--- src/rtl/defender_pkg.sv ---
// rtl/defender_pkg.sv - shared screen geometry, projectile slot type and hit-box helper
package defender_pkg;

    localparam int SCREEN_H     = 480;
    localparam int COORD_W      = 10;
    localparam int PLAYER_HIT_W = 10;
    localparam int PLAYER_HIT_H = 20;

    typedef logic [COORD_W-1:0] coord_t;

    typedef struct packed {
        logic   valid;
        coord_t x;
        coord_t y;
    } shot_t;

    // One extra bit keeps py + PLAYER_HIT_H from wrapping near the bottom of the coordinate range.
    function automatic logic in_hit_box(input coord_t sx, input coord_t sy,
                                        input coord_t px, input coord_t py);
        logic [COORD_W:0] dx;
        logic [COORD_W:0] y_end;
        dx    = (sx >= px) ? ({1'b0, sx} - {1'b0, px}) : ({1'b0, px} - {1'b0, sx});
        y_end = {1'b0, py} + (COORD_W+1)'(PLAYER_HIT_H);
        return (dx < (COORD_W+1)'(PLAYER_HIT_W)) && (sy >= py) && ({1'b0, sy} < y_end);
    endfunction

endpackage

--- src/rtl/rr_arbiter.sv ---
// rtl/rr_arbiter.sv - combinational round-robin pick, search starts at a pointer held by the parent
module rr_arbiter #(
    parameter int N = 4,
    parameter int W = (N > 1) ? $clog2(N) : 1
) (
    input  logic [N-1:0] req,
    input  logic [W-1:0] ptr,
    output logic [N-1:0] gnt,
    output logic [W-1:0] winner,
    output logic         found
);

    logic [W-1:0] idx;

    always_comb begin
        gnt    = '0;
        winner = '0;
        found  = 1'b0;
        idx    = '0;
        for (int i = 0; i < N; i++) begin
            idx = W'((32'(ptr) + 32'(i)) % 32'(N));
            if (!found && req[idx]) begin
                found    = 1'b1;
                winner   = idx;
                gnt[idx] = 1'b1;
            end
        end
    end

endmodule

--- src/rtl/enemy_fire_sched.sv ---
// rtl/enemy_fire_sched.sv - grants invader fire requests into a shared projectile slot pool
module enemy_fire_sched
    import defender_pkg::*;
#(
    parameter int N_REQ    = 4,
    parameter int N_SLOT   = 2,
    parameter int COOLDOWN = 512,
    parameter int SPEED    = 2,
    parameter int Y_LIMIT  = SCREEN_H
) (
    input  logic                    dclk,
    input  logic                    clr,
    input  logic                    play,
    input  logic                    tick,
    input  logic [N_REQ-1:0]        req,
    input  logic [N_REQ*10-1:0]     req_x,
    input  logic [N_REQ*10-1:0]     req_y,
    output logic [N_REQ-1:0]        gnt,
    input  logic [9:0]              player_x,
    input  logic [9:0]              player_y,
    output logic [N_SLOT-1:0]       shot_valid,
    output logic [N_SLOT*10-1:0]    shot_x,
    output logic [N_SLOT*10-1:0]    shot_y,
    output logic                    player_hit,
    output logic                    busy
);

    localparam int PTR_W = (N_REQ > 1) ? $clog2(N_REQ) : 1;
    localparam int CD_W  = (COOLDOWN > 1) ? $clog2(COOLDOWN) : 1;

    localparam logic [CD_W-1:0]  CD_RELOAD = CD_W'(COOLDOWN - 1);
    localparam logic [PTR_W-1:0] PTR_LAST  = PTR_W'(N_REQ - 1);
    localparam coord_t           Y_LIM     = COORD_W'(Y_LIMIT);
    localparam coord_t           STEP_Y    = COORD_W'(SPEED);

    shot_t            slot_q [N_SLOT];
    shot_t            slot_d [N_SLOT];
    logic [CD_W-1:0]  cd_q, cd_d;
    logic [PTR_W-1:0] ptr_q, ptr_d;
    logic             player_hit_q, player_hit_d;

    logic [N_SLOT-1:0] valid_vec;
    logic [N_SLOT-1:0] hit_vec;
    logic [N_REQ-1:0]  arb_gnt;
    logic [PTR_W-1:0]  winner;
    logic              arb_found;
    logic              arb_en;
    logic              grant;
    logic              loaded;
    coord_t            load_x;
    coord_t            load_y;

    always_comb begin
        valid_vec = '0;
        hit_vec   = '0;
        for (int s = 0; s < N_SLOT; s++) begin
            valid_vec[s] = slot_q[s].valid;
            hit_vec[s]   = slot_q[s].valid &&
                           in_hit_box(slot_q[s].x, slot_q[s].y, player_x, player_y);
        end
    end

    rr_arbiter #(
        .N (N_REQ),
        .W (PTR_W)
    ) u_arb (
        .req    (req),
        .ptr    (ptr_q),
        .gnt    (arb_gnt),
        .winner (winner),
        .found  (arb_found)
    );

    // Free-slot test uses registered valid, so a slot freed this cycle is only grantable next cycle.
    assign arb_en = tick & play & (cd_q == '0) & ~(&valid_vec);
    assign grant  = arb_en & arb_found;
    assign gnt    = arb_en ? arb_gnt : '0;

    always_comb begin
        load_x = '0;
        load_y = '0;
        for (int r = 0; r < N_REQ; r++) begin
            if (winner == PTR_W'(r)) begin
                load_x = req_x[r*COORD_W +: COORD_W];
                load_y = req_y[r*COORD_W +: COORD_W];
            end
        end
    end

    always_comb begin
        slot_d       = slot_q;
        cd_d         = cd_q;
        ptr_d        = ptr_q;
        player_hit_d = 1'b0;
        loaded       = 1'b0;
        if (!play) begin
            for (int s = 0; s < N_SLOT; s++) begin
                slot_d[s] = '0;
            end
            cd_d  = '0;
            ptr_d = '0;
        end else begin
            player_hit_d = |hit_vec;
            if (tick) begin
                if (grant) begin
                    cd_d  = CD_RELOAD;
                    ptr_d = (winner == PTR_LAST) ? '0 : winner + 1'b1;
                end else if (cd_q != '0) begin
                    cd_d = cd_q - 1'b1;
                end
            end
            // Hit beats movement; a freshly loaded slot does not move on its load tick.
            for (int s = 0; s < N_SLOT; s++) begin
                if (hit_vec[s]) begin
                    slot_d[s].valid = 1'b0;
                end else if (grant && !loaded && !slot_q[s].valid) begin
                    slot_d[s].valid = 1'b1;
                    slot_d[s].x     = load_x;
                    slot_d[s].y     = load_y;
                    loaded          = 1'b1;
                end else if (tick && slot_q[s].valid) begin
                    if (slot_q[s].y > Y_LIM) begin
                        slot_d[s].valid = 1'b0;
                        slot_d[s].y     = '0;
                    end else begin
                        slot_d[s].y = slot_q[s].y + STEP_Y;
                    end
                end
            end
        end
    end

    always_ff @(posedge dclk or posedge clr) begin
        if (clr) begin
            for (int s = 0; s < N_SLOT; s++) begin
                slot_q[s] <= '0;
            end
            cd_q         <= '0;
            ptr_q        <= '0;
            player_hit_q <= 1'b0;
        end else begin
            slot_q       <= slot_d;
            cd_q         <= cd_d;
            ptr_q        <= ptr_d;
            player_hit_q <= player_hit_d;
        end
    end

    always_comb begin
        shot_x = '0;
        shot_y = '0;
        for (int s = 0; s < N_SLOT; s++) begin
            shot_x[s*COORD_W +: COORD_W] = slot_q[s].x;
            shot_y[s*COORD_W +: COORD_W] = slot_q[s].y;
        end
    end

    assign shot_valid = valid_vec;
    assign busy       = &valid_vec;
    assign player_hit = player_hit_q;

endmodule

--- config.mk ---
export PLATFORM = ihp-sg13g2
export DESIGN_NAME = enemy_fire_sched
export DESIGN_NICKNAME = d
export VERILOG_FILES = /design/src/rtl/defender_pkg.sv /design/src/rtl/rr_arbiter.sv /design/src/rtl/enemy_fire_sched.sv
export SDC_FILE = /design/constraint.sdc
export NUM_CORES = 1
export LEC_CHECK = 0
export ABC_AREA = 1
export BUFFER_PORTS_ARGS = -buffer_cell sg13g2_buf_2
export CORE_MARGIN = 17
export CORE_UTILIZATION = 30
export DETAILED_ROUTE_END_ITERATION = 10
export PLACE_DENSITY_LB_ADDON = 0.25
export SKIP_LAST_GASP = 1
export SLEW_MARGIN = 20
export SYNTH_ARGS = -nofsm -noshare
export SYNTH_HDL_FRONTEND = slang
export SYNTH_HIERARCHICAL = 1
export SYNTH_SLANG_ARGS = --single-unit
--- constraint.sdc ---
create_clock -name dclk -period 4.6 [get_ports dclk]
set_input_delay 1.15 -clock dclk [delete_from_list [all_inputs] [get_ports dclk]]
set_output_delay 1.15 -clock dclk [all_outputs]
set_load 0.03 [all_outputs]
# Word-level counts from Yosys, hierarchy flattened
# Cells that the tools add are included.
# W data, S select, Z words.
[classes]
addsub = 12
magnitude_cmp = 18
eq_ne = 16
mux = 70
n_bitwise = 8
n_reduce_logical = 37
[op_table]
columns = ["cell", "count"]
rows = [
  ["$mux W10", 16],
  ["$sub A10 B10 Y11", 4],
  ["$mux W42", 1],
  ["$ge A10 B10 Y1", 4],
  ["$mux W20", 2],
  ["$mux W9", 4],
  ["$mux W1", 24],
  ["$lt A10 B11 Y1", 2],
  ["$lt A11 B4 Y1 const B", 2],
  ["$mux W11", 2],
  ["$add A10 B2 Y10 const B", 2],
  ["$gt A10 B9 Y1 const B", 2],
  ["$mux W4", 5],
  ["$logic_and A1 B1 Y1", 18],
  ["$reduce_and A2 Y1", 9],
  ["$mux W2", 8],
  ["$ne A4 B1 Y1 const B", 4],
  ["$lt A2 B3 Y1 const B", 4],
  ["$or A4 B4 Y4", 3],
  ["$add A10 B5 Y11 const B", 1],
  ["$logic_not A9 Y1", 1],
  ["$ne A3 B1 Y1 const B", 3],
  ["$reduce_bool A9 Y1", 1],
  ["$sub A9 B1 Y9 const B", 1],
  ["14 further kinds", 38],
]
[word_totals]
regBits = 54
inputBits = 108

# Longest topological paths before layout
# Gate-level depths: netlist of the first run.
[depth]
ltp_word = 23
depth_mapped = 27
ltp_nobuf = 25

# By module
# Netlist of the first run, hierarchy kept.
[by_module_without_submodules]
columns = ["mod", "n_inst", "cells_each", "area_each_um2", "seq_area_each_um2"]
rows = [
  ["enemy_fire_sched", 1, 870, 9439.8, 2645.4],
  ["rr_arbiter", 1, 90, 881.8, 0.0],
]

# Worst setup path after synthesis of the first run
# Ideal clock, no wire load.
[synth_path]
path_type = "input -> output"
from = "input port req[1]"
to = "output port gnt[3]"
t_arrival_ns = 1.909
slack_ns = 1.541
cell_stages = 10
n_path_buf = 0
path_cell_list = "inv_1 > nand2_1 > nand2_2 > nor2_1 > nor2_2 > nand2_1 > nand2_2 > nand2_1 > nand3_1 > nor2b_1"
[synth_between]
elab_chain_len = 13
word_cells_on_any_way = 25
cone_classes = "16 x mux; 3 x bitwise; 6 x reduce/logical"
[synth_lines]
columns = ["element", "line_no", "rtl"]
rows = [
  ["from (decl)", "enemy_fire_sched.sv:15", "input logic [N_REQ-1:0] req,"],
  ["$bmux W1 S2", "rr_arbiter.sv:22", "if (!found && req[idx]) begin"],
  ["$mux W1 (not written as such)", "rr_arbiter.sv:22", ""],
  ["$mux W1", "rr_arbiter.sv:22", ""],
  ["$logic_not A1 Y1", "rr_arbiter.sv:22", ""],
  ["$logic_and A1 B1 Y1", "rr_arbiter.sv:22", ""],
  ["$mux W1", "rr_arbiter.sv:22", ""],
  ["$logic_not A1 Y1", "rr_arbiter.sv:22", ""],
  ["$logic_and A1 B1 Y1", "rr_arbiter.sv:22", ""],
  ["$mux W1", "rr_arbiter.sv:22", ""],
  ["$logic_not A1 Y1", "rr_arbiter.sv:22", ""],
  ["$logic_and A1 B1 Y1", "rr_arbiter.sv:22", ""],
  ["$mux W4 *", "rr_arbiter.sv:22", ""],
  ["net arb_gnt[3]", "enemy_fire_sched.sv:44", "logic [N_REQ-1:0] arb_gnt;"],
  ["$mux W4 *", "enemy_fire_sched.sv:77", "assign gnt = arb_en ? arb_gnt : '0;"],
  ["to (decl)", "enemy_fire_sched.sv:18", "output logic [N_REQ-1:0] gnt,"],
]
# The timed path passes the listed nets; every way through them passes the cells marked *. The select of a mux whose other input is x is not followed.

# Final worst setup path of the first run
[layout_path]
from = "input port player_x[4]"
to = "register slot_q (netlist bit shot_y[6])"
[layout_between]
elab_chain_len = 8
word_cells_on_any_way = 10
cone_classes = "2 x add/sub; 2 x order compare; 1 x eq/ne; 1 x mux; 4 x reduce/logical"
[layout_lines]
columns = ["element", "line_no", "rtl"]
rows = [
  ["from (decl)", "enemy_fire_sched.sv:19", "input logic [9:0] player_x,"],
  ["$sub A10 B10 Y11 / $ge A10 B10 Y1 (equally long branches)", "defender_pkg.sv:22", "dx = (sx >= px) ? ({1'b0, sx} - {1'b0, px}) : ({1'b0, px} - {1'b0, sx});"],
  ["$mux W11 *", "defender_pkg.sv:22", ""],
  ["$lt A11 B4 Y1 *", "defender_pkg.sv:24", "return (dx < (COORD_W+1)'(PLAYER_HIT_W)) && (sy >= py) && ({1'b0, sy} < y_end);"],
  ["$logic_and A1 B1 Y1 * (2 in series)", "defender_pkg.sv:24", ""],
  ["$logic_and A1 B1 Y1 *", "enemy_fire_sched.sv:58", "hit_vec[s] = slot_q[s].valid &&"],
  ["$ne A2 B2 Y1 (no source line) *", "n/a", ""],
  ["$reduce_and A2 Y1 (no source line) *", "n/a", ""],
  ["to (signal assigned)", "enemy_fire_sched.sv:142", "slot_q <= slot_d;"],
  ["to (decl)", "enemy_fire_sched.sv:36", "shot_t slot_q [N_SLOT];"],
]
# Every way passes the cells marked *; elsewhere a longest branch is shown, timed or not.
# A chain may end at the register's enable or synchronous reset.

==> results of run 1 <==
## area by class of cell
type | count | area share
clock inverter | 2 | 0.000916
inverter | 147 | 0.0713
clock buffer | 9 | 0.0179
multi-input combinational | 733 | 0.543
sequential | 54 | 0.223
timing repair buffer | 197 | 0.144
## cells by family (layout without fill, tap and decap cells)
group           Yosys count  in the layout  synth area share
compound gates          191            191             0.179
xor+xnor                 16             16            0.0225
buf+inv                 173            355             0.119
flops                    54             54             0.256
mux                       1              1           0.00176
simple gates            525            525             0.421
## sequential cells by signal (all words and copies together) (netlist names)
signal / count
shot_valid: 2
shot_y: 20
player_hit: 1
ptr_q: 2
shot_x: 20
cd_q: 9
## final timing paths
path / to / from / slack, ns
setup / recovery: shot_y[6] / player_x[4] / 1.26
hold / removal: cd_q[8] / cd_q[8] / 0.30
setup reg to reg: shot_x[1] / ptr_q[0] / 1.93
hold reg to reg: cd_q[8] / cd_q[8] / 0.30
max in group asynchronous: shot_x[13] / clr / 2.58
min in group asynchronous: ptr_q[1] / clr / 1.29
## critical path, stage by stage
cell,delay (ns)
buf_2,0.07
inv_1,0.04
nor2_1,0.14
nor2_1,0.07
inv_1,0.09
nor2_1,0.06
nand2_1,0.05
nand2_2,0.07
nand2_2,0.04
nand2_2,0.05
nand2_2,0.04
nand2_2,0.12
nand2_2,0.10
buf_1,0.20
nand2_1,0.14
nand3_1,0.07
nand2_2,0.07
xnor2_1,0.08
nand2_1,0.07
nor2_2,0.07
nand3_1,0.19
nand2_2,0.08
buf_1,0.18
nand2_1,0.08
nand2_1,0.04
## cells in the mapped netlist (2+ instances only)
cell,instances
xor2_1,4
and2_1,9
o21ai_1,66
buf_1,15
nor2b_1,10
buf_8,6
nand4_1,5
buf_16,2
xnor2_1,12
nand2b_1,13
nor3_1,5
inv_4,4
dfrbpq_1,54
a22oi_1,61
nor2b_2,2
nand3_1,82
inv_1,135
nand2_1,237
nor2_1,90
nor2_2,16
buf_4,2
nand3b_1,4
a21oi_1,62
nor3_2,2
inv_2,7
nand2_2,48
## report_power, final
part	switching [mW]	internal [mW]
Combinational	0.946	0.491
Sequential	0.0989	0.790
Clock	0.123	0.145
Total	1.17	1.43
## metal layers
metal	GRT usage	up-vias
Metal1	-	3512
Metal2	0.207	3073
Metal3	0.128	124
Metal4	0.000638	0
Metal5	0	-
## stage by stage
| stage | instances | setup slack (ns) | utilization | hold WS (ns) | total power [mW] |
|---|---|---|---|---|---|
| 2_1_floorplan | 960 | 1.54 | - | 0.274 | 1.90 |
| 3_3_place_gp | 1131 | 1.15 | 0.348 | 0.287 | 2.33 |
| 3_5_place_dp | 1131 | 1.07 | 0.348 | 0.292 | 2.34 |
| 4_1_cts | 1142 | 1.28 | 0.354 | 0.301 | 2.61 |
| 5_1_grt | 1142 | 0.982 | 0.354 | 0.323 | 2.82 |
| 6_report | 1142 | 1.26 | 0.354 | 0.302 | 2.59 |
==> results by group, run 1 <==
Logic synthesis
  – Yosys cell types: 33
  – Syn Inst Count: 960
  – Main synth FF type: dfrbpq_1
  – Synthesized area: 10,300 um^2
  – Syn avg cell area: 10.8 um^2
  – Synth area leaders: dfrbpq_1 (26%), nand2_1 (17%), nand3_1 (7.2%)
  – Syn Nets: 1,068
  – Flops & latches, synth: 54
  – Sequential-to-total area share from yosys stat: 0.256
  – Post-synth top area cell: dfrbpq_1
  – Number of synthesis warnings: 4
  – Area share of the largest cell type after synthesis: 0.256

Setup path
  – CP Class: input port to register
  – Critical Path RT: 4.66 ns
  – CP Max Fanout: 8
  – Worst Path Arrival: 3.40 ns
  – Critical Path Start Type: input port
  – R2R depth: 19
  – Crit. End Element: register

Clock network
  – Clk sinks: 54
  – Total CTS buffers: 9
  – CTS tree: done
  – Worst-path clk slew: 0.03 ns
  – Post-CTS Hold Buffers: 0
  – Post-CTS Resized: 0
  – Clk root buf: buf_8
  – Setup Fix Bufs, Post-CTS: 0
  – Clock Latency Late Sink: 0.19 ns
  – Worst-case clock buffer depth: 2
  – Clock H-tree levels: 3

Finish
  – Most frequent cells in the layout: nand2_1 (237), buf_2 (155), inv_1 (137), nor2_1 (90), nand3_1 (82)
  – Final instance area: 11,900 um^2
  – Register area: 2650 um^2
  – Final net count: 1,250
  – Antenna diodes: 0
  – Filler instances: 2,386
  – Multi-input gate area: 6450 um^2
  – Layout cell share with drive strength beyond 1: 0.215
  – Layout overhead on the synthesized area: 15.1%
  – Most common cell after layout, fill and taps aside: nand2_1

Global route
  – Total grt overflow: 0
  – Initial antenna violation count: 0
  – GRT Overall Usage: 0.0817
  – Vias in the first global route: 6,840
  – Largest net degree at the start of global routing: 9
  – Global-route wire length before repair: 45.7 mm

Detailed routing
  – Top layer in use: Metal4
  – Metal2 WL: 16.0 mm
  – Total Routed Length: 29.4 mm
  – DR vias/cell: 5.87
  – Routed wire length per instance: 25.7 um
  – Vias: 6,709
  – Metal4 WL post-DR: 724 um
  – Final ANT Viol Nets: 0
  – Metal3 wire length: 12.7 mm
  – DRC viols: 0
  – Drt initial violations: 277
  – DRT Pass-1 Iters: 4

Timing
  – Peak Freq: 0.299 GHz
  – Final setup viols: 0
  – Clock skew: 0.00535 ns
  – Unrepaired setup endpoints after global routing: no
  – Pins over their fanout limit: 0
  – Pins Over Slew Limit: 0
  – Setup TNS: 0 ns
  – Final Hold Viols: 0
  – Worst slew pin tran: 0.363 ns
  – Slew headroom: 0.855
  – Final worst-path cycle share: 0.726
  – Final Critical Period: 3.34 ns

Min path
  – Hold WC Path Type: register to register
  – Hold Path Stages: 1

Floorplanning
  – Die area: 48,200 um^2
  – Die Wd: 220 um
  – Initial core utilization: 0.308
  – Die Y-Extent: 220 um
  – Cell Rows: 48
  – Ports: 156
  – Core area: 33,500 um^2
  – Well tap count: 0

Pwr
  – Pleak: 1370 nW
  – Peak supply drop: 3.01 mV
  – Cell Pwr Density: 218 nW/um^2

Place
  – IO buf count: 155
  – Final GP Congestion: 0.532
  – HPWL Detailed: 25.1 mm
  – Area after DPL: 11,700 um^2

Run status
  – Status: complete, no violations

Run
  – Number of max-cap violations: 0
(Power assumes the default switching activity.)
==> inputs of run 2 (changes only) <==
- clock period: 4.6 -> 2.9 ns (I/O delays scaled with it)
==> run 2 against run 1 <==
First-iteration DRC count grew 24%. Global-route usage is 0.054 points lower. Flip-flop and latch count unchanged. Cell area up 0.87%. Register-to-register slack got worse by 1.5 ns. Wire length up 1.9%. Worst hold slack improved by 0.00070 ns. Combinational power increased by 65%. Die area unchanged. Final cell count up 0.70%. Largest cell class unchanged. Sequential power rose by 59%.
==> results by group, run 2 (synthesized netlist as in run 1, its figures left out) <==
Clock network
  – Clk sinks: 54
  – Clk root buf: buf_8
  – Clock Latency Late Sink: 0.18 ns
  – CTS tree: done
  – Total CTS buffers: 9
  – Post-CTS Resized: 0
  – Clock H-tree levels: 3
  – Post-CTS Hold Buffers: 0
  – Setup Fix Bufs, Post-CTS: 0
  – Worst-case clock buffer depth: 2
  – Worst-path clk slew: 0.04 ns

Place
  – Placed Instances: 1,139
  – Area after DPL: 11,800 um^2
  – Final GP Congestion: 0.532
  – IO buf count: 155
  – HPWL Detailed: 25.3 mm

Setup path
  – Crit path top cell by count: nand2_2
  – Worst Setup SP: player_x[2]
  – R2R depth: 16
  – Critical Path Max Stage Delay: 0.14 ns
  – Crit path buffers/inverters: 4
  – Reg2reg setup slack: 0.46 ns
  – Crit. End Element: register
  – FF-to-FF End: shot_y[7]
  – CP Max Fanout: 8
  – CP Class: input port to register
  – Critical-path top delay cell: nand3_1
  – Critical Path RT: 2.96 ns
  – Worst Path Arrival: 2.70 ns
  – Critical Path Start Type: input port
  – Crit path depth: 25
  – Cell family with most CP delay: simple AND/OR/NAND/NOR gates
  – FF-to-FF Start: ptr_q[0]
  – Worst setup path endpoint: shot_y[3]

Timing
  – Final Hold Viols: 0
  – Unrepaired setup endpoints after global routing: no
  – Setup TNS: 0 ns
  – Peak Freq: 0.379 GHz
  – Final setup viols: 0
  – Final worst-path cycle share: 0.909
  – Pins over their fanout limit: 0
  – Slew headroom: 0.853
  – Final Critical Period: 2.64 ns
  – Clock skew: 0.00743 ns
  – Worst slew pin tran: 0.369 ns
  – Pins Over Slew Limit: 0

Pwr
  – Cell Pwr Density: 352 nW/um^2
  – Pleak: 1370 nW
  – Logic pwr share: 0.562
  – Pwr Total: 4.21 mW
  – Clk network pwr share: 0.103
  – Sequential power share: 0.335
  – Switch Pwr: 1.88 mW
  – Peak supply drop: 9.94 mV
  – Switching Share: 0.445
  – Internal power: 2.34 mW

Detailed routing
  – Routed wire length per instance: 26.0 um
  – Final ANT Viol Nets: 0
  – Vias: 6,810
  – DRC viols: 0
  – DR vias/cell: 5.92
  – Total Routed Length: 29.9 mm
  – Drt initial violations: 343
  – DRT Pass-1 Iters: 4

Floorplanning
  – Die area: 48,200 um^2
  – Well tap count: 0
  – Ports: 156
  – Core area: 33,500 um^2
  – Cell Rows: 48
  – Die Y-Extent: 220 um
  – Initial core utilization: 0.308
  – Die Wd: 220 um

Run
  – Number of max-cap violations: 0

Min path
  – Hold WC Path Type: register to register
  – Hold Path Stages: 1

Global route
  – Global-route wire length before repair: 45.2 mm
  – GRT Overall Usage: 0.0812
  – Initial antenna violation count: 0
  – Total grt overflow: 0
  – Largest net degree at the start of global routing: 9
  – Vias in the first global route: 6,772

Finish
  – Most frequent cells in the layout: nand2_1 (237), buf_2 (158), inv_1 (137), nor2_1 (90), nand3_1 (82)
  – Layout Cells excl Fill: 1,150
  – Filler instances: 2,361
  – Layout overhead on the synthesized area: 16.1%
  – Most common cell after layout, fill and taps aside: nand2_1
  – Final net count: 1,258
  – Layout cell share with drive strength beyond 1: 0.219
  – Final instance area: 12,000 um^2
  – Antenna diodes: 0

Run status
  – Status: complete, no violations
-- run 2: final cells by class --
class / count / area, um^2 / area share
clock buffers: 9 / 212 / 0.0177
clock inverters: 2 / 10.9 / 0.000909
inverters: 147 / 847 / 0.0707
multi-input cells: 733 / 6450 / 0.538
flip-flops and latches: 54 / 2650 / 0.221
repair buffers: 205 / 1810 / 0.151
-- run 2: worst min path at each step --
stage                         end  startpoint
final                     cd_q[6]     cd_q[6]
after global routing      cd_q[6]     cd_q[6]
after CTS                 cd_q[6]     cd_q[6]
after detailed placement  cd_q[6]     cd_q[6]
after global placement    cd_q[8]     cd_q[8]
after floorplan           cd_q[6]     cd_q[6]
-- run 2: per-stage QoR --
step                      hold slack (ns)  setup slack (ns)  utilization
after floorplan                     0.274             0.565            -
after global placement              0.290             0.129        0.351
after detailed placement            0.293             0.105        0.351
after CTS                           0.302             0.294        0.357
after global routing                0.323            0.0370        0.357
final                               0.303             0.264        0.357
-- run 2: power by group through the flow --
stage | Combinational, mW | Clock, mW | Sequential (mW)
final | 2.37 | 0.433 | 1.41
after global routing | 2.63 | 0.465 | 1.44
after CTS | 2.37 | 0.436 | 1.42
after floorplan | 1.55 | 0 | 1.46
after global placement | 2.36 | 0 | 1.43
after detailed placement | 2.36 | 0 | 1.43
-- run 2: metal layers --
| metal | share of wire | vias to the layer above | track usage | wire (um) |
|---|---|---|---|---|
| Metal1 | - | 3527 | - | - |
| Metal2 | 0.53 | 3140 | 0.201 | 15800 |
| Metal3 | 0.44 | 143 | 0.131 | 13200 |
| Metal4 | 0.029 | 0 | 0.000273 | 854 |
| Metal5 | 0 | - | 0 | 0 |
==> inputs of run 3 (changes only) <==
- SETUP_SLACK_MARGIN: not set -> 0.4
==> run 3 against run 2 <==
Final cell count grew 3.8%. Core utilization grew 2.1 points. Combinational power grew 6%. Highest routed layer is now Metal5. Clock skew is essentially flat. Sequential power is essentially flat. Global-route usage grew 0.052 points. Flip-flop and latch count is the same. First-iteration DRC count shrank 4.7%. Count of clock-buffer cells in the layout is the same. Die area is the same. Cell area grew 5.7%. Largest cell class unchanged.
==> results by group, run 3 (synthesized netlist as in run 1, its figures left out) <==
Run status
  – Status: complete, no violations

Floorplanning
  – Initial core utilization: 0.308
  – Die Y-Extent: 220 um
  – Die area: 48,200 um^2
  – Ports: 156
  – Well tap count: 0
  – Core area: 33,500 um^2
  – Die Wd: 220 um
  – Cell Rows: 48

Finish
  – Layout overhead on the synthesized area: 22.7%
  – Layout cell share with drive strength beyond 1: 0.256
  – Register area: 2650 um^2
  – Final net count: 1,302
  – Most common cell after layout, fill and taps aside: nand2_1
  – Antenna diodes: 0
  – Filler instances: 2,330
  – Multi-input gate area: 6600 um^2
  – Most frequent cells in the layout: nand2_1 (219), buf_2 (161), inv_1 (134), nand3_1 (82), nor2_1 (77)

Place
  – Final GP Congestion: 0.532
  – IO buf count: 155
  – HPWL Detailed: 25.3 mm

Timing
  – Pins over their fanout limit: 0
  – Worst slew pin tran: 0.264 ns
  – Pins Over Slew Limit: 0
  – Peak Freq: 0.395 GHz
  – Final Critical Period: 2.53 ns
  – Hold Worst Slack: 0.304 ns
  – Final Hold Viols: 0
  – Final setup viols: 0
  – Final worst-path cycle share: 0.874
  – Clock skew: 0.00765 ns
  – Unrepaired setup endpoints after global routing: yes
  – Setup TNS: 0 ns
  – Slew headroom: 0.895

Min path
  – Hold WC Path Type: register to register
  – Hold Path Stages: 1
  – Hold path startpoint: cd_q[8]
  – Hold worst-path end: cd_q[8]

Setup path
  – Crit path top cell by count: nand2_2
  – Worst Path Arrival: 2.60 ns
  – Reg2reg setup slack: 0.64 ns
  – Crit. End Element: register
  – R2R depth: 16
  – CP Max Fanout: 5
  – FF-to-FF Start: ptr_q[0]
  – Critical-path top delay cell: nand3_1
  – Critical Path Max Stage Delay: 0.14 ns
  – Critical Path Start Type: input port
  – CP Class: input port to register
  – Critical Path RT: 2.97 ns
  – FF-to-FF End: shot_y[7]

Detailed routing
  – Vias: 6,980
  – Metal3 wire length: 13.4 mm
  – DR vias/cell: 5.85
  – Routed wire length per instance: 25.6 um
  – Metal2 WL: 16.2 mm
  – Final ANT Viol Nets: 0
  – Metal4 WL post-DR: 960 um
  – Drt initial violations: 327
  – DRT Pass-1 Iters: 4
  – Total Routed Length: 30.6 mm
  – DRC viols: 0

Pwr
  – Clk network pwr share: 0.099
  – Internal power: 2.43 mW
  – Pleak: 1340 nW
  – Switching Share: 0.443
  – Peak supply drop: 10.0 mV
  – Sequential power share: 0.324
  – Switch Pwr: 1.94 mW
  – Cell Pwr Density: 345 nW/um^2
  – Logic pwr share: 0.577

Global route
  – GRT Overall Usage: 0.0817
  – Vias in the first global route: 6,828
  – Total grt overflow: 0
  – Largest net degree at the start of global routing: 9
  – Initial antenna violation count: 0
  – Global-route wire length before repair: 45.5 mm

Clock network
  – Worst-path clk slew: 0.04 ns
  – CTS tree: done
  – Clk sinks: 54
  – Worst-case clock buffer depth: 2
  – Total CTS buffers: 9
  – Clock Latency Late Sink: 0.18 ns
  – Clk root buf: buf_8
  – Post-CTS Hold Buffers: 0
  – Clock H-tree levels: 3

Run
  – Number of max-cap violations: 0
==> run 3: what timing repair did <==
item | 4_1_cts | 5_1_grt
setup endpoints to repair | 19 | 41
setup buffers | 11 | 33
cloned | 0 | 0
hold endpoints to repair | 0 | 0
gates resized for setup | 13 | 54
pin swaps | 8 | 24
==> run 3: worst max path at each step <==
stage                            from   endpoint  slack (ns)  depth (start not counted)
after floorplan           player_x[2]  shot_y[0]        0.56                         23
after global placement    player_y[2]  shot_y[3]        0.13                         18
after detailed placement  player_x[2]  shot_y[3]        0.10                         26
after CTS                 player_y[2]  shot_y[5]        0.40                         18
after global routing      player_x[2]  shot_y[3]        0.21                         24
final                     player_x[2]  shot_y[3]        0.37                         27
==> run 3: cell type report <==
cell class | instances | area share
Clock inverter | 2 | 0.000859
Clock buffer | 9 | 0.0168
Sequential cell | 54 | 0.209
Multi-Input combinational cell | 733 | 0.521
Inverter | 147 | 0.0687
Timing Repair Buffer | 249 | 0.184
==> run 3: stage by stage <==
stage          setup WS (ns)  instance area [um^2]   util  cells  power [mW]
4_1_cts                0.402                 12100  0.362   1161        4.25
3_3_place_gp           0.129                 11800  0.351   1139        3.79
2_1_floorplan          0.565                 10300      -    960        3.02
5_1_grt                0.205                 12700  0.378   1194        4.71
3_5_place_dp           0.105                 11800  0.351   1139        3.78
6_report               0.367                 12700  0.378   1194        4.38
==> run 3: worst max-delay path: cells and delay by family <==
family	cells	cell delay [ns]
buf+inv	5	0.37
compound gates	1	0.12
simple gates	21	1.38
==> run 3: power by group through the flow <==
stage | sequential, mW | combinational, mW | clock (mW)
2_1_floorplan | 1.46 | 1.55 | 0
3_3_place_gp | 1.43 | 2.36 | 0
3_5_place_dp | 1.43 | 2.36 | 0
4_1_cts | 1.42 | 2.39 | 0.436
5_1_grt | 1.44 | 2.80 | 0.467
6_report | 1.42 | 2.52 | 0.435
==> run 3: per-layer routing <==
layer	part of all wire	vias to the layer above	GRT usage
Metal4	0.031	2	0.000273
Metal2	0.53	3205	0.202
Metal5	0.00059	-	0
Metal3	0.44	162	0.132
Metal1	-	3611	-
